File: src/rtl/i2s_target_transmit.sv
// i2s_target_transmit
//   I2S (Philips alignment) serial-data transmitter. It follows the sck/ws
//   pair driven by an external clock master and generates no I2S clocks.
//   One stereo frame is accepted at a time into a single-frame holding buffer
//   and shifted out MSB first, one sck period after each ws transition.
//
// Ports
//   clk            system clock, all logic on the rising edge
//   reset          synchronous active-high reset
//   sck, ws        I2S bit clock / word select from the master (asynchronous)
//   s_valid        frame offered on s_left / s_right
//   s_ready        buffer empty, a frame can be accepted
//   s_left/s_right left / right channel words
//   sd             serial data out
//   frame_start    one-clk pulse at each detected left-slot start
//   underrun       one-clk pulse when a left slot starts with no frame buffered
//   underrun_count saturating count of underruns
module i2s_target_transmit #(
    parameter int DATA_WIDTH = 32,
    parameter int CNT_WIDTH  = 16
) (
    input  logic                  clk,
    input  logic                  reset,
    input  logic                  sck,
    input  logic                  ws,
    input  logic                  s_valid,
    output logic                  s_ready,
    input  logic [DATA_WIDTH-1:0] s_left,
    input  logic [DATA_WIDTH-1:0] s_right,
    output logic                  sd,
    output logic                  frame_start,
    output logic                  underrun,
    output logic [CNT_WIDTH-1:0]  underrun_count
);

    // sck_pipe_reg: [0] first sync stage, [1] synchronized sck, [2] history
    logic [2:0]            sck_pipe_reg;
    logic [1:0]            ws_pipe_reg;
    logic                  ws_last_reg,    ws_last_next;
    logic                  synced_reg,     synced_next;
    logic                  buf_full_reg,   buf_full_next;
    logic [DATA_WIDTH-1:0] buf_left_reg,   buf_left_next;
    logic [DATA_WIDTH-1:0] buf_right_reg,  buf_right_next;
    logic [DATA_WIDTH-1:0] right_hold_reg, right_hold_next;
    logic [DATA_WIDTH-1:0] shreg_reg,      shreg_next;
    logic                  sd_reg,         sd_next;
    logic                  frame_start_reg, frame_start_next;
    logic                  underrun_reg,   underrun_next;
    logic [CNT_WIDTH-1:0]  count_reg,      count_next;

    logic sck_fall;
    logic ws_s;
    logic accept;

    assign sck_fall = sck_pipe_reg[2] & ~sck_pipe_reg[1];
    assign ws_s     = ws_pipe_reg[1];
    assign accept   = s_valid & ~buf_full_reg;

    always_comb begin
        ws_last_next     = ws_last_reg;
        synced_next      = synced_reg;
        buf_full_next    = buf_full_reg;
        buf_left_next    = buf_left_reg;
        buf_right_next   = buf_right_reg;
        right_hold_next  = right_hold_reg;
        shreg_next       = shreg_reg;
        sd_next          = sd_reg;
        frame_start_next = 1'b0;
        underrun_next    = 1'b0;
        count_next       = count_reg;

        // accept and consume never coincide: accept needs buf_full low,
        // consume needs it high.
        if (accept) begin
            buf_full_next  = 1'b1;
            buf_left_next  = s_left;
            buf_right_next = s_right;
        end

        if (sck_fall) begin
            // On a boundary the outgoing bit is the LSB of the previous word;
            // the new word's MSB leaves on the following fall (one-sck delay).
            sd_next = shreg_reg[DATA_WIDTH-1];
            if (ws_s != ws_last_reg) begin
                ws_last_next = ws_s;
                if (!ws_s) begin
                    frame_start_next = 1'b1;
                    synced_next      = 1'b1;
                    if (buf_full_reg) begin
                        shreg_next      = buf_left_reg;
                        right_hold_next = buf_right_reg;
                        buf_full_next   = 1'b0;
                    end else begin
                        shreg_next      = '0;
                        right_hold_next = '0;
                        underrun_next   = 1'b1;
                        if (count_reg != '1) begin
                            count_next = count_reg + CNT_WIDTH'(1);
                        end
                    end
                end else begin
                    // A right slot seen before the first left start is a
                    // partial frame and is sent as zeros.
                    shreg_next = synced_reg ? right_hold_reg : '0;
                end
            end else begin
                shreg_next = {shreg_reg[DATA_WIDTH-2:0], 1'b0};
            end
        end
    end

    always_ff @(posedge clk) begin
        if (reset) begin
            sck_pipe_reg    <= '0;
            // ws sync stages start at 1 to agree with ws_last, so leaving
            // reset can never fake a channel boundary.
            ws_pipe_reg     <= '1;
            ws_last_reg     <= 1'b1;
            synced_reg      <= 1'b0;
            buf_full_reg    <= 1'b0;
            buf_left_reg    <= '0;
            buf_right_reg   <= '0;
            right_hold_reg  <= '0;
            shreg_reg       <= '0;
            sd_reg          <= 1'b0;
            frame_start_reg <= 1'b0;
            underrun_reg    <= 1'b0;
            count_reg       <= '0;
        end else begin
            sck_pipe_reg    <= {sck_pipe_reg[1:0], sck};
            ws_pipe_reg     <= {ws_pipe_reg[0], ws};
            ws_last_reg     <= ws_last_next;
            synced_reg      <= synced_next;
            buf_full_reg    <= buf_full_next;
            buf_left_reg    <= buf_left_next;
            buf_right_reg   <= buf_right_next;
            right_hold_reg  <= right_hold_next;
            shreg_reg       <= shreg_next;
            sd_reg          <= sd_next;
            frame_start_reg <= frame_start_next;
            underrun_reg    <= underrun_next;
            count_reg       <= count_next;
        end
    end

    assign s_ready        = ~buf_full_reg;
    assign sd             = sd_reg;
    assign frame_start    = frame_start_reg;
    assign underrun       = underrun_reg;
    assign underrun_count = count_reg;

endmodule

File: config.mk
export PLATFORM = asap7
export DESIGN_NAME = i2s_target_transmit
export DESIGN_NICKNAME = d
export VERILOG_FILES = /design/src/rtl/i2s_target_transmit.sv
export SDC_FILE = /design/constraint.sdc
export NUM_CORES = 1
export LEC_CHECK = 0
export ABC_AREA = 1
export BUFFER_PORTS_ARGS = -buffer_cell BUFx2_ASAP7_75t_R
export CAP_MARGIN = 20
export CORE_UTILIZATION = 51
export CORNER = TC
export CTS_BUF_LIST = BUFx4_ASAP7_75t_R BUFx8_ASAP7_75t_R
export DETAILED_ROUTE_END_ITERATION = 7
export GPL_TIMING_DRIVEN = 0
export PLACE_DENSITY = 0.73
export SKIP_CTS_REPAIR_TIMING = 1
export SLEW_MARGIN = 20
export SYNTH_ARGS = -nofsm -noshare
export SYNTH_HDL_FRONTEND = slang
export SYNTH_SLANG_ARGS = --single-unit
File: constraint.sdc
# times in ps, capacitances in fF
create_clock -name clk -period 718 [get_ports clk]
set_input_delay 0 -clock clk [delete_from_list [all_inputs] [get_ports clk]]
set_output_delay 0 -clock clk [all_outputs]
set_load 2 [all_outputs]
File: asap7_excerpts/config.mk
# Some lines of asap7/config.mk
# The design's config.mk overrides what is set with ?=.
export DONT_USE_CELLS          = *x1p*_ASAP7* *xp*_ASAP7*
export DONT_USE_CELLS          += SDF* ICG*
export IO_PLACER_H             ?= M4
export IO_PLACER_V             ?= M5
export PLACE_DENSITY ?= 0.60
export MIN_ROUTING_LAYER       ?= M2
export MIN_CLK_ROUTING_LAYER   ?= M4
export MAX_ROUTING_LAYER       ?= M7
File: asap7_excerpts/tech.lef
# Some lines of asap7/lef/asap7_tech_1x_201209.lef
LAYER M2
  TYPE ROUTING ;
  DIRECTION HORIZONTAL ;
  WIDTH 0.018 ;
  PITCH 0.045 0.036 ;
END M2
LAYER M3
  TYPE ROUTING ;
  DIRECTION VERTICAL ;
  PITCH 0.036 ;
  WIDTH 0.018 ;
END M3
LAYER M4
  TYPE ROUTING ;
  DIRECTION HORIZONTAL ;
  PITCH 0.048 ;
  WIDTH 0.024 ;
END M4
LAYER M5
  TYPE ROUTING ;
  DIRECTION VERTICAL ;
  PITCH 0.048 ;
  WIDTH 0.024 ;
END M5
LAYER M6
  TYPE ROUTING ;
  DIRECTION HORIZONTAL ;
  PITCH 0.064 ;
  WIDTH 0.032 ;
END M6
LAYER M7
  TYPE ROUTING ;
  DIRECTION VERTICAL ;
  PITCH 0.064 ;
  WIDTH 0.032 ;
  TYPE ROUTING ;
  DIRECTION VERTICAL ;
END M7
# Some lines of asap7/lef/asap7sc7p5t_28_R_1x_220121a.lef
SITE asap7sc7p5t
  CLASS CORE ;
  SIZE 0.054 BY 0.270 ;
END asap7sc7p5t
File: asap7_excerpts/setRC.tcl
# Some lines of asap7/setRC.tcl
# Resistance in kohm and capacitance in fF, per um of wire. Final timing uses extracted values instead.
set_layer_rc -layer M2 -resistance 4.62311E-02 -capacitance 1.84542E-01
set_layer_rc -layer M3 -resistance 3.63251E-02 -capacitance 1.53955E-01
set_layer_rc -layer M4 -resistance 2.03083E-02 -capacitance 1.89434E-01
set_layer_rc -layer M5 -resistance 1.93005E-02 -capacitance 1.71593E-01
set_layer_rc -layer M6 -resistance 1.18619E-02 -capacitance 1.76146E-01
set_layer_rc -layer M7 -resistance 1.25311E-02 -capacitance 1.47030E-01
set_wire_rc -signal -resistance 3.23151E-02 -capacitance 1.73323E-01
set_wire_rc -clock -resistance 5.13971E-02 -capacitance 1.44549E-01
File: asap7_excerpts/cells.lib
/* Excerpt of the cell library that the flow read, with its values unchanged. Cells: for some kinds
   of gate, the type with the most instances after synthesis of the first run. It also covers part
   of the worst setup path after synthesis of the first run. Some of that path's arcs have their
   delay table, in full. Further tables are examples, with their first few index points only. Units
   and nominal conditions, the same in each file, are given once. Everything else is left out. */
/* asap7/lib/NLDM/asap7sc7p5t_INVBUF_RVT_TT_nldm_220122.lib.gz */
library (asap7sc7p5t_INVBUF_RVT_TT_nldm_211120) {
  delay_model : table_lookup;
  capacitive_load_unit (1,ff);
  leakage_power_unit : "1pW";
  time_unit : "1ps";
  voltage_unit : "1V";
  nom_temperature : 25;
  nom_voltage : 0.7;
  operating_conditions (PVT_0P7V_25C) {
    process : 1;
    temperature : 25;
    voltage : 0.7;
  }
  lu_table_template (delay_template_7x7_x1) {
    variable_1 : input_net_transition;
    variable_2 : total_output_net_capacitance;
  }
  cell (BUFx2_ASAP7_75t_R) {
    area : 0.0729;
    leakage_power () {
      value : 136.426;
    }
    pin (Y) {
      direction : output;
      function : "A";
      timing () {
        related_pin : "A";
        timing_sense : positive_unate;
        timing_type : combinational;
        cell_rise (delay_template_7x7_x1) {
          index_1 ("5, 10, 20, 40, 80, 160, 320");
          index_2 ("1.44, 2.88, 5.76, 11.52, 23.04, 46.08, 92.16");
          values ( \
            "17.1391, 20.4947, 26.5415, 38.1179, 60.9729, 106.576, 197.685", \
            "18.9382, 22.2233, 28.3809, 39.8884, 62.7182, 108.327, 199.436", \
            "22.2077, 25.515, 31.5351, 43.0399, 65.9169, 111.526, 202.637", \
            "27.6291, 31.04, 37.1229, 48.6769, 71.4952, 117.088, 208.215", \
            "34.9755, 38.488, 44.615, 56.2311, 79.1033, 124.755, 215.846", \
            "44.65, 48.4698, 54.6971, 66.3408, 89.2373, 135.164, 226.117", \
            "56.8816, 61.3067, 67.9985, 79.7046, 102.412, 148.057, 239.265" \
          );
        }
      }
    }
    pin (A) {
      direction : input;
      capacitance : 0.534279;
      rise_capacitance : 0.534279;
      fall_capacitance : 0.53423;
    }
  }
  cell (INVx1_ASAP7_75t_R) {
    area : 0.04374;
    leakage_power () {
      value : 51.1588;
    }
    pin (Y) {
      direction : output;
      function : "!A";
    }
    pin (A) {
      direction : input;
      capacitance : 0.619928;
      rise_capacitance : 0.619928;
      fall_capacitance : 0.619647;
    }
  }
}
/* asap7/lib/NLDM/asap7sc7p5t_OA_RVT_TT_nldm_211120.lib.gz */
library (asap7sc7p5t_OA_RVT_TT_nldm_211120) {
  power_lut_template (power_template_7x7_x1) {
    variable_1 : input_transition_time;
    variable_2 : total_output_net_capacitance;
  }
  cell (OA211x2_ASAP7_75t_R) {
    area : 0.11664;
    leakage_power () {
      value : 158.446;
    }
    pin (Y) {
      direction : output;
      function : "(A1 * B * C) + (A2 * B * C)";
      internal_power () {
        related_pin : "C";
        when : "(!A1 * A2 * B)";
        rise_power (power_template_7x7_x1) {
          index_1 ("5, 10, 20");
          index_2 ("1.44, 2.88, 5.76");
          values ( \
            "0.182451, 0.188444, 0.196101", \
            "0.18054, 0.186668, 0.194851", \
            "0.179179, 0.184837, 0.192528" \
          );
        }
      }
    }
    pin (A1) {
      direction : input;
      capacitance : 0.488092;
      rise_capacitance : 0.483123;
      fall_capacitance : 0.488092;
    }
    pin (A2) {
      direction : input;
      capacitance : 0.516908;
      rise_capacitance : 0.516651;
      fall_capacitance : 0.516908;
    }
    pin (B) {
      direction : input;
      capacitance : 0.393812;
      rise_capacitance : 0.393812;
      fall_capacitance : 0.387549;
    }
    pin (C) {
      direction : input;
      capacitance : 0.404454;
      rise_capacitance : 0.404454;
      fall_capacitance : 0.395856;
    }
  }
}
/* asap7/lib/NLDM/asap7sc7p5t_SEQ_RVT_TT_nldm_220123.lib */
library (asap7sc7p5t_SEQ_RVT_TT_nldm_220123) {
  lu_table_template (delay_template_7x7) {
    variable_1 : input_net_transition;
    variable_2 : total_output_net_capacitance;
  }
  power_lut_template (passive_power_template_7x1) {
    variable_1 : input_transition_time;
  }
  cell (DFFHQNx1_ASAP7_75t_R) {
    area : 0.2916;
    leakage_power () {
      value : 229.737;
    }
    pin (QN) {
      direction : output;
      function : "IQN";
      timing () {
        related_pin : "CLK";
        timing_sense : non_unate;
        timing_type : rising_edge;
        cell_fall (delay_template_7x7) {
          index_1 ("5, 10, 20, 40, 80, 160, 320");
          index_2 ("0.72, 1.44, 2.88, 5.76, 11.52, 23.04, 46.08");
          values ( \
            "45.3965, 50.6291, 58.9449, 71.3712, 92.0028, 130.155, 205.035", \
            "47.1353, 52.3665, 60.6831, 73.1098, 93.7363, 131.906, 206.78", \
            "50.4067, 55.6394, 63.9543, 76.3841, 97.0178, 135.181, 210.049", \
            "56.0443, 61.2689, 69.5821, 82.014, 102.663, 140.816, 215.688", \
            "63.7522, 69.0054, 77.3232, 89.7627, 110.403, 148.556, 223.446", \
            "74.2208, 79.4393, 87.7537, 100.194, 120.85, 159.017, 233.905", \
            "88.24, 93.4425, 101.744, 114.199, 134.848, 173.039, 247.907" \
          );
        }
      }
    }
    pin (CLK) {
      direction : input;
      capacitance : 0.474736;
      rise_capacitance : 0.474467;
      fall_capacitance : 0.474736;
      internal_power () {
        when : "(!D * !QN)";
        fall_power (passive_power_template_7x1) {
          index_1 ("5, 10, 20");
          values ( \
            "0.573837, 0.570405, 0.564506" \
          );
        }
      }
    }
    pin (D) {
      direction : input;
      capacitance : 0.558822;
      rise_capacitance : 0.558822;
      fall_capacitance : 0.555706;
    }
    ff (IQN,IQNN) {
      clocked_on : "CLK";
      next_state : "!D";
    }
  }
}
/* asap7/lib/NLDM/asap7sc7p5t_SIMPLE_RVT_TT_nldm_211120.lib.gz */
library (asap7sc7p5t_SIMPLE_RVT_TT_nldm_211120) {
  lu_table_template (delay_template_7x7_x1) {
    variable_1 : input_net_transition;
    variable_2 : total_output_net_capacitance;
  }
  cell (AND3x1_ASAP7_75t_R) {
    area : 0.08748;
    pin (Y) {
      direction : output;
      function : "(A * B * C)";
      timing () {
        related_pin : "A";
        timing_sense : positive_unate;
        timing_type : combinational;
        cell_rise (delay_template_7x7_x1) {
          index_1 ("5, 10, 20, 40, 80, 160, 320");
          index_2 ("0.72, 1.44, 2.88, 5.76, 11.52, 23.04, 46.08");
          values ( \
            "21.9032, 25.6856, 32.1542, 43.9193, 66.7778, 112.209, 202.934", \
            "23.199, 27.0287, 33.423, 45.264, 68.1175, 113.545, 204.27", \
            "26.0651, 29.7847, 36.242, 48.0587, 70.9473, 116.391, 207.117", \
            "30.938, 34.7693, 41.3084, 53.1461, 75.9972, 121.454, 212.187", \
            "37.527, 41.366, 47.9587, 60.032, 83.1851, 128.678, 219.423", \
            "46.8281, 50.8046, 57.4809, 69.4922, 92.6312, 138.593, 229.408", \
            "59.5596, 63.9331, 70.9588, 83.0421, 106.127, 151.84, 243.007" \
          );
        }
      }
    }
    pin (A) {
      direction : input;
      capacitance : 0.589755;
      rise_capacitance : 0.589102;
      fall_capacitance : 0.589755;
    }
    pin (B) {
      direction : input;
      capacitance : 0.553015;
      rise_capacitance : 0.553015;
      fall_capacitance : 0.541101;
    }
    pin (C) {
      direction : input;
      capacitance : 0.55229;
      rise_capacitance : 0.55229;
      fall_capacitance : 0.539277;
    }
  }
  cell (NAND2x1_ASAP7_75t_R) {
    area : 0.08748;
    leakage_power () {
      value : 91.2355;
    }
    pin (Y) {
      direction : output;
      function : "(!A) + (!B)";
    }
    pin (A) {
      direction : input;
      capacitance : 0.990183;
      rise_capacitance : 0.990183;
      fall_capacitance : 0.953971;
    }
    pin (B) {
      direction : input;
      capacitance : 0.990331;
      rise_capacitance : 0.988843;
      fall_capacitance : 0.990331;
    }
  }
}
# == Word level (Yosys, flattened, before mapping) ==
# Index checks and enable logic that the tools add are counted.
# W data, S select, Z words.
# word_totals
reg_bits,155
latchBits,0
mem_bits_rw,0
mem_bits_ro,0
input_bits,69
elab_cells,40
mem_count,0
# classes
n_addsub,1
mul,0
div,0
n_lt_le_gt_ge,0
eq_ne,2
shifts,0
muxes,12
n_bitwise,7
n_reduce_logical,5
# op_table
op,n
$mux W32,5
$add A16 B1 Y16 const B,1
$ne A16 B16 Y1 const B,1
$mux W1,7
$not A1 Y1,5
$reduce_and A5 Y1,1
$reduce_or A4 Y1,1
$reduce_and A3 Y1,1
$reduce_or A3 Y1,1
$and A1 B1 Y1,2
$reduce_and A2 Y1,1
$ne A1 B1 Y1,1

# == Logic depth before layout (Yosys ltp) ==
# Gate-level depths: netlist of the first run.
# depth
depth_word,7
ltp_mapped,8
ltp_nobuf,8

# == Worst setup path before layout of the first run ==
# OpenSTA, ideal clock, no wires.
# synth_timing
kind,register to register
startpoint,register buf_full_reg
endpoint,register shreg_reg[0]
arrival_time_ps,224.8
required_time_ps,696.8
setup_slack_ps,472.1
path_stages_with_launch,8
n_path_buf,2
cell_sequence,DFFHQNx1 BUFx3 INVx2 AND3x1 BUFx2 INVx1 OA22x2 AOI21x1
# synth_between
elab_chain_cells,3
# synth_lines
element,line_no,text
from (decl),41,"logic buf_full_reg, buf_full_next;"
from (signal assigned),134,buf_full_reg <= buf_full_next;
$mux W32,89,if (buf_full_reg) begin
$mux W32,86,if (!ws_s) begin
$mux W32,84,if (ws_s != ws_last_reg) begin
to (signal assigned),138,shreg_reg <= shreg_next;
to (decl),45,"logic [DATA_WIDTH-1:0] shreg_reg, shreg_next;"
# Every way passes these cells.
# A chain may end at the register's enable or synchronous reset.

# == Final worst setup path of the first run ==
# layout_timing
startpoint,register buf_full_reg
endpoint,register buf_right_reg[26]
# layout_between
elab_chain_cells,2
# layout_lines
element,line_no,text
$not A1 Y1 (no source line),-,
$and A1 B1 Y1,57,assign accept = s_valid & ~buf_full_reg;
to (signal assigned),136,buf_right_reg <= buf_right_next;
to (decl),43,"logic [DATA_WIDTH-1:0] buf_right_reg, buf_right_next;"
# Every way passes these cells.

# == Cells and area after synthesis of the first run, for the excerpt's cell types ==
# synth_cell_usage
lib_cell,n,area_um2
DFFHQNx1,155,45.198
NAND2x1,88,7.698
INVx1,82,3.587
OA211x2,69,8.048
BUFx2,39,2.843
AND3x1,4,0.350
types not in the excerpt (24),293,33.694
all cells,730,101.418

# == Worst setup path after synthesis of the first run, arc by arc ==
# OpenSTA, ideal clock, no wires.
# synth_path_start
kind,register to register
launch_clk_at_ps,0.0
# synth_arcs
lib_cell,arc,edges,in_slew_ps,fanout,output_load_fF,arc_delay_ps,t_out_ps
DFFHQNx1,CLK -> QN,rise -> fall,0.0,2,2.63,55.8,55.8
BUFx3,A -> Y,fall -> fall,33.2,8,8.92,35.9,91.6
INVx2,A -> Y,fall -> rise,24.8,9,5.90,22.7,114.4
AND3x1,A -> Y,rise -> rise,30.2,2,1.16,30.9,145.2
BUFx2,A -> Y,rise -> rise,16.9,10,4.19,27.3,172.5
INVx1,A -> Y,rise -> fall,22.3,3,1.66,14.7,187.2
OA22x2,A1 -> Y,fall -> fall,16.3,1,0.96,26.5,213.6
AOI21x1,A2 -> Y,fall -> rise,10.5,1,0.56,11.1,224.8
# synth_capture
arrival_time_ps,224.8
required_time_ps,696.8
setup_slack_ps,472.1

==> results of run 1 <==
==> critical path, stage by stage (launching register included) <==
cell and delay [ps]:
DFFHQNx1 56, BUFx3 34, NAND2x1 22, BUFx2 41, BUFx2 47, NAND2x1 15, OA211x2 37, BUFx2 20
==> layer usage <==
metal	routed length (um)	up-vias	global-route usage, %	share of wire [%]
M5	75	0	3.235	3.2
M6	0	0	0	0
M4	195	69	2.877	8.4
M7	0	-	0	0
M3	1091	432	18.50	47
M1	-	3073	-	-
M2	948	4261	24.93	41
==> where the power goes <==
| group | switching [mW] | leakage (nW) | internal (mW) | total (mW) |
|---|---|---|---|---|
| clock | 0.102 | 5.53 | 0.0911 | 0.193 |
| combinational | 0.0322 | 75.5 | 0.0407 | 0.0729 |
| sequential | 0.00879 | 34.5 | 0.269 | 0.277 |
| total | 0.143 | 115 | 0.400 | 0.543 |
==> stage by stage <==
stage	cell area, um2	utilization (%)	setup WS, ps	hold WS (ps)
3_3_place_gp	110.7	57.28	452.3	25.00
4_1_cts	115.0	59.48	452.8	-60.55
3_5_place_dp	110.7	57.28	451.6	25.75
5_1_grt	129.0	66.72	431.8	-50.50
2_1_floorplan	101.4	-	472.1	7.038
6_report	129.0	66.72	434.1	-45.66
==> cell usage in the layout (no fill, tap or decap), types with 6 or more instances in the layout <==
master	netlist	layout
OA21x2	42	42
AOI22x1	8	8
OA211x2	69	69
OAI22x1	23	23
BUFx2	39	318
DFFHQNx1	155	155
AOI211x1	11	11
AND2x2	35	35
NOR2x1	36	36
INVx2	2	6
AOI221x1	10	10
BUFx3	12	12
BUFx8	0	17
OAI21x1	23	23
NAND2x1	88	88
AOI21x1	26	26
INVx1	82	82
AO22x1	11	11
AO21x1	22	22
==> cell families (layout without fill, tap and decap cells) <==
group	Yosys count	after routing	synth area share [%]
flip-flops	155	155	44.57
buffers and inverters	139	450	8.007
XOR/XNOR	4	4	0.6325
AND/OR/NAND/NOR	180	180	16.42
AO/OA/AOI/OAI	252	252	30.38
==> area by class of cell <==
type / instances / area, um2 / area share (%)
multi-input cells: 436 / 48.10 / 37.29
flip-flops and latches: 155 / 45.20 / 35.04
repair buffers: 279 / 20.34 / 15.77
plain buffers: 55 / 4.418 / 3.425
inverters: 84 / 3.703 / 2.871
clock buffers: 18 / 3.076 / 2.385
well taps: 102 / 2.974 / 2.306
clock inverters: 14 / 1.181 / 0.9156
==> how the worst min path moves through the flow <==
| stage | to | slack [ps] | cells after the start |
|---|---|---|---|
| floorplan | sck_pipe_reg[0] | 7 | 1 |
| global route | buf_left_reg[9] | -51 | 2 |
| detailed placement | sck_pipe_reg[0] | 26 | 2 |
| finish | buf_left_reg[11] | -46 | 2 |
| global placement | sck_pipe_reg[0] | 25 | 2 |
| CTS | sck_pipe_reg[0] | -61 | 2 |
==> impl_results.md, run 1 <==
- Worst IR Drop VDD: 0.001686 V
- Crit Path Class: reg -> reg
- Slew Limit Fails: 0
- Largest cells by area after synthesis: DFFHQNx1, OA211x2, NAND2x1
- Outcome: finished, violations left
- Fin cells: 1143
- First-pass DRT Iterations: 3
- Wirelength per Cell: 2.021 um
- GRT Util Overall: 10.09%
- Internal reg-to-reg setup slack: 434 ps
- Root Driver: BUFx4
- FF-to-FF End: buf_right_reg[26]
- CTS clk-pin slew, worst paths: 18 ps
- First-pass GRT wire length: 3.344 mm
- Element type at the critical path start: flip-flop
- Crit end category: flip-flop
- Initial Utilization: 52.46%
- Antenna-violating nets left: 0
- Leak pwr: 115.5 nW
- Final Hold Vio Count: 45
- Synth Flop Type: DFFHQNx1
- Yosys top cell area share: 44.57%
- WL final: 2.310 mm
- Final RePlAce weighted congestion: 0.5825
- CTS Buffer Depth: 2
- Dpl hpwl: 1.640 mm
- Boundary pin count: 89
- DR iter-0 viols: 204
- CP max FO: 10
- Largest net degree at the start of global routing: 17
- Crit path time final: 283.9 ps
- Post-synth top cells: DFFHQNx1, NAND2x1, INVx1, OA211x2, OA21x2
- Register area share after synthesis: 44.57%
- Antenna cells: 0
- H-tree Lvls: 4
- Synth Instances: 730
- Worst hold path class: in -> reg
- DR DRC count: 0
- Vias in the first global route: 6554
- Final setup violation count: 0
- Layout area overhead: 27.19%
- Vias/cell: 6.855
- Filler Cell Count: 946
- Worst setup path start: buf_full_reg
- Detailed-route via count: 7835
- Inst Count DP: 919
- CP arrival: 361 ps
- Synthesized cell area: 101.4 um2
- Hold path start: s_left[11]
- Final Skew: 8.370 ps
- Die X: 16.10 um
- CTS buffer count: 17
- Failing checks: hold timing
- Fin crit share: 39.55%
- Fmax: 3522 MHz
- Clock latency on the worst-skew pair: 82 ps
- Ys Warns: 1
- Core box area: 193.3 um2
- Clk sinks: 155
- Slew Limit Headroom: 72.95%
- Pwr Density: 4213 nW/um2
- R2R depth: 7
- Nets: 1097
- RSZ-0062 raised after global routing: no
- Setup TNS: 0 ps
- CTS tree: built
- Hold slack: -45.66 ps
- Pwr Total: 0.5434 mW
- Chip height: 16.10 um
- Total grt overflow: 0
- Mapped Nets: 799
- Synth cell types: 30
- Fraction of layout cells with a size suffix above 1: 51.10%
- Asr flop ratio synth: 0%
- Most frequent cell after synthesis: DFFHQNx1
- Setup crit end: buf_right_reg[26]
- Max Cap Viol: 0
- Crit Reg-Reg Startpoint: buf_full_reg
- Most area-hungry cell type in the Yosys netlist: DFFHQNx1
- Actual slew at the worst max-slew pin: 86.58 ps
- WP data required: 795 ps
- #FFs+latches synth: 155
- Die ar.: 259.2 um2
- Row count: 51
- Syn_area_per_cell: 0.1389 um2
- Port bufs: 87
Power figures use the tool's default switching activity.
==> inputs of run 2 (changes only) <==
==> constraint.sdc (replaced) <==
# times in ps, capacitances in fF
create_clock -name clk -period 280 [get_ports clk]
set_input_delay 0 -clock clk [delete_from_list [all_inputs] [get_ports clk]]
set_output_delay 0 -clock clk [all_outputs]
set_load 2 [all_outputs]
==> run 2 against run 1 <==
Net effect:
- clock power grew to 2.6 times the previous value
- power grew to 2.6 times the previous value
- the run still ends with hold timing unresolved
- first-iteration DRC count is 18% lower
- critical path type unchanged
- global-route usage stayed put
- worst setup slack worse by 430 ps
==> impl_results.md, run 2 (synthesis gave the netlist of run 1 again) <==
- Switch share: 26.40%
- Pint: 1.022 mW
- Row count: 51
- Final setup violation count: 0
- CP max FO: 10
- Pwr Density: 10780 nW/um2
- DR DRC count: 0
- CP arrival: 350 ps
- NetSw: 0.3668 mW
- Vias/cell: 6.766
- Most common cell after layout, fill and taps aside: BUFx2
- Outcome: finished, violations left
- Port bufs: 87
- Clock Power Share: 35.7%
- Sequential Power Share: 51.2%
- Sequential cell area: 45.20 um2
- GR M2 Demand/Resource: 24.93%
- Layout area overhead: 27.11%
- Max Cap Viol: 0
- Internal reg-to-reg setup slack: 6 ps
- Wirelength per Cell: 2.064 um
- WP data required: 355 ps
- Slew Limit Headroom: 73.36%
- Dpl hpwl: 1.640 mm
- Post-Layout Inst Area: 128.9 um2
- Vias in the first global route: 6554
- Failing checks: hold timing
- Initial Utilization: 52.46%
- First-pass DRT Iterations: 4
- Area post-placement: 110.7 um2
- CTS tree: built
- Hold slack: -15.68 ps
- WL M4: 188 um
- H-tree Lvls: 4
- CTS buffer count: 17
- Core box area: 193.3 um2
- Chip height: 16.10 um
- Worst hold path class: in -> reg
- Actual slew at the worst max-slew pin: 85.25 ps
- Largest net degree at the start of global routing: 17
- Combinational Power Share: 13.1%
- Clk sinks: 155
- Crit end category: flip-flop
- Dpl ws: 13.57 ps
- CTS clk-pin slew, worst paths: 18 ps
- CTS Buffer Depth: 2
- Final RePlAce weighted congestion: 0.5825
- Fraction of layout cells with a size suffix above 1: 51.06%
- Fin crit share: 97.93%
- Element type at the critical path start: flip-flop
- M2 WL: 964 um
- Total grt overflow: 0
- Detailed-route via count: 7727
- Inst Count DP: 919
- Worst IR Drop VDD: 0.004318 V
- Die ar.: 259.2 um2
- M3 wire length: 1.128 mm
- Antenna cells: 0
- Most frequent cells in the layout: BUFx2, DFFHQNx1, NAND2x1
- RSZ-0062 raised after global routing: no
- Final Hold Vio Count: 34
- Die X: 16.10 um
- GRT Util Overall: 10.09%
- M3 usage: 18.50%
- Final Skew: 7.590 ps
- Slew Limit Fails: 0
- Leak pwr: 114.3 nW
- Fmax: 3647 MHz
- Crit Path Class: reg -> reg
- Boundary pin count: 89
- Gr busiest metal: M2
- Crit path time final: 274.2 ps
- Worst Slack Setup Final: 5.788 ps
- Clock latency on the worst-skew pair: 81 ps
- DR iter-0 viols: 168
- Filler Cell Count: 943
- Root Driver: BUFx4
- Fin cells: 1142
- M4 Use GR: 2.877%
- First-pass GRT wire length: 3.344 mm
- Multi-input gate area: 48.10 um2
- Antenna-violating nets left: 0
- WL final: 2.357 mm
- Setup TNS: 0 ps
- Nets: 1096
## run 2: area by class of cell
class                   instances  share of cell area, %
inverters                      84                  2.873
plain buffers                  55                  3.427
clock inverters                14                 0.9161
multi-input cells             436                  37.31
well taps                     102                  2.307
repair buffers                278                  15.72
flip-flops and latches        155                  35.06
clock buffers                  18                  2.386
## run 2: power groups by stage
stage	logic [mW]	registers (mW)	clock network (mW)
final	0.182	0.711	0.496
after global routing	0.190	0.712	0.516
after CTS	0.134	0.712	0.496
after detailed placement	0.133	0.734	0
after global placement	0.131	0.735	0
after floorplan	0.102	0.731	0
## run 2: per-stage QoR
stage	hold slack, ps	util [%]	power [mW]
floorplan	7.038	-	0.8329
finish	-15.68	66.68	1.389
global route	-19.69	66.68	1.418
detailed placement	25.75	57.28	0.8678
global placement	25.00	57.28	0.8659
CTS	-60.55	59.48	1.342
## run 2: path summary, 6_finish.rpt
path	start	endpoint	depth (start not counted)
setup / recovery	buf_full_reg	buf_right_reg[5]	7
hold / removal	s_right[3]	buf_right_reg[3]	4
setup reg to reg	buf_full_reg	buf_right_reg[5]	7
hold reg to reg	ws_pipe_reg[0]	ws_pipe_reg[1]	1
## run 2: worst max-delay path, stage by stage, from the launching register on
cell	delay, ps
DFFHQNx1	56
BUFx3	35
NAND2x1	22
BUFx2	41
BUFx3	41
NAND2x1	12
OA211x2	36
BUFx2	20
## run 2: layer usage
metal | part of all wire [%] | up-vias
M6 | 0 | 0
M2 | 41 | 4168
M4 | 8.0 | 71
M3 | 48 | 417
M1 | - | 3071
M5 | 3.2 | 0
M7 | 0 | -
==> inputs of run 3 (changes only) <==
--- a/config.mk
+++ b/config.mk
@@ -5,9 +5,7 @@
 export SDC_FILE = /design/constraint.sdc
 export NUM_CORES = 1
 export LEC_CHECK = 0
-export ABC_AREA = 1
 export BUFFER_PORTS_ARGS = -buffer_cell BUFx2_ASAP7_75t_R
-export CAP_MARGIN = 20
 export CORE_UTILIZATION = 51
 export CORNER = TC
 export CTS_BUF_LIST = BUFx4_ASAP7_75t_R BUFx8_ASAP7_75t_R
==> run 3 against run 2 <==
Net effect:
- the run still ends with hold timing unresolved
- clock-buffer cell count increased by 2
- synthesized area shrank 5.9%
- fmax decreased by 1.2%
- highest routed layer unchanged
==> impl_results.md, run 3 <==
- Outcome: finished, violations left
- Failing checks: hold timing
- Chip height: 15.68 um
- Element type at the critical path start: flip-flop
- Final Skew: 5.709 ps
- Layout area overhead: 29.12%
- Leak pwr: 113.5 nW
- First-pass GRT wire length: 3.089 mm
- Antenna-violating nets left: 0
- Mapped Nets: 748
- Largest cells by area after synthesis: DFFHQNx1, OA211x2, NAND2x1
- CTS tree: built
- Fmax: 3603 MHz
- Die ar.: 245.7 um2
- H-tree Lvls: 4
- Core box area: 183.7 um2
- Crit end category: flip-flop
- Crit path largest cell delay: 71 ps
- RSZ-0062 raised after global routing: yes
- CTS clk-pin slew, worst paths: 19 ps
- Largest net degree at the start of global routing: 17
- Slew Limit Headroom: 77.73%
- Most frequent cells in the layout: BUFx2, DFFHQNx1, NAND2x1, OA211x2, INVx1
- Actual slew at the worst max-slew pin: 71.26 ps
- Total grt overflow: 0
- Largest delay share family, worst path: simple AND/OR/NAND/NOR gates
- Asr flop ratio synth: 0%
- Final RePlAce weighted congestion: 0.5451
- Wirelength per Cell: 1.960 um
- Yosys top cell area share: 47.38%
- Max Cap Viol: 0
- DR iter-0 viols: 159
- Die X: 15.68 um
- Synth cell types: 30
- Crit Path Class: reg -> reg
- Synthesized cell area: 95.40 um2
- Most frequent cell after synthesis: DFFHQNx1
- Register area share after synthesis: 47.38%
- WL final: 2.125 mm
- Dpl hpwl: 1.493 mm
- Fraction of layout cells with a size suffix above 1: 56.20%
- Clk sinks: 155
- #FFs+latches synth: 155
- Crit path buf inv count: 1
- Hold slack: -15.78 ps
- GRT Util Overall: 9.865%
- Clock latency on the worst-skew pair: 80 ps
- Fin cells: 1084
- Vias/cell: 6.866
- Most common cell after layout, fill and taps aside: BUFx2
- Antenna cells: 0
- Initial Utilization: 51.93%
- CP max-delay cell: DFFHQNx2
- CP arrival: 344 ps
- Root Driver: BUFx4
- Syn_area_per_cell: 0.1405 um2
- Final Hold Vio Count: 39
- Crit path cell chain: INVx3, OR5x2, OR5x1, OAI21x1, AND3x2
- Final setup violation count: 0
- Filler Cell Count: 895
- CTS buffer count: 17
- Slew Limit Fails: 0
- Worst IR Drop VDD: 0.003960 V
- Synth Instances: 679
- First-pass DRT Iterations: 4
- Synth Flop Type: DFFHQNx1
- Nets: 1040
- Boundary pin count: 89
- Fin crit share: 99.12%
- Row count: 50
- Post-synth top cells: DFFHQNx1, NAND2x1, OA211x2, INVx1, BUFx2
- WP data required: 347 ps
- Pwr Density: 11290 nW/um2
- Crit path time final: 277.5 ps
- Port bufs: 87
- Most area-hungry cell type in the Yosys netlist: DFFHQNx1
- Detailed-route via count: 7443
- CP max FO: 6
- Worst hold path class: in -> reg
- Ys Warns: 1
- Inst Count DP: 866
- Vias in the first global route: 6273
- DR DRC count: 0
- CTS Buffer Depth: 2
## run 3: cell count changes in the layout (fill, tap and decap cells not counted), moves of 20 or more
cell     before  now
AND2x2       35   12
OAI21x1      23    1
NAND2x1      88  108
OR2x2         3   29
OA21x2       42    9
OA211x2      69  108
OAI22x1      23    3
NOR2x1       36    7
OR3x1         0   29
OA222x2       0   23
INVx1        82   60
## run 3: path summary, 6_finish.rpt
kind | start | to | slack, ps | depth (start not counted)
max | ws_pipe_reg[1] | underrun_count[10] | 2 | 5
min | s_right[12] | buf_right_reg[12] | -16 | 4
max reg2reg | ws_pipe_reg[1] | underrun_count[10] | 2 | 5
min reg2reg | ws_pipe_reg[0] | ws_pipe_reg[1] | 45 | 1
## run 3: logic make-up after synthesis
group / after synthesis / synth area share, %
AND/OR/NAND/NOR: 213 / 20.10
XOR/XNOR: 8 / 1.421
AO/OA/AOI/OAI: 185 / 23.92
buffers and inverters: 118 / 7.183
flip-flops: 155 / 47.38
## run 3: report_power, final
| part | total (mW) | internal, mW | switching (mW) | leakage [nW] |
|---|---|---|---|---|
| logic | 0.169 | 0.0978 | 0.0709 | 73.1 |
| clock network | 0.510 | 0.250 | 0.260 | 5.83 |
| registers | 0.712 | 0.689 | 0.0221 | 34.6 |
## run 3: area by class of cell
class	instances	area, um2	share of cell area [%]
clock buffers	20	3.353	2.723
inverters	64	2.872	2.332
repair buffers	273	20.03	16.26
clock inverters	12	1.298	1.054
multi-input cells	406	43.42	35.25
flip-flops and latches	155	45.23	36.72
well taps	100	2.916	2.367
plain buffers	54	4.053	3.291
## run 3: tightest hold or removal path, stage by stage
cell and delay, ps:
BUFx2 15, BUFx2 17, BUFx2 17, OA211x2 30
## run 3: per-stage QoR
step / cell area [um2] / total power [mW] / util [%] / setup TNS, ps / setup WS [ps]
2_1_floorplan: 95.41 / 0.8234 / - / 0 / 5.643
3_3_place_gp: 104.7 / 0.8545 / 56.98 / -56.68 / -12.23
3_5_place_dp: 104.7 / 0.8564 / 56.98 / -95.95 / -12.72
4_1_cts: 109.3 / 1.346 / 59.51 / -87.93 / -11.74
5_1_grt: 123.2 / 1.421 / 67.05 / -1.910 / -0.9120
6_report: 123.2 / 1.390 / 67.05 / 0 / 2.457
## run 3: metal layers
layer	routed length (um)	GRT usage (%)
M6	0	0
M5	66	2.833
M4	161	3.159
M7	0	0
M2	854	23.20
M3	1042	19.05
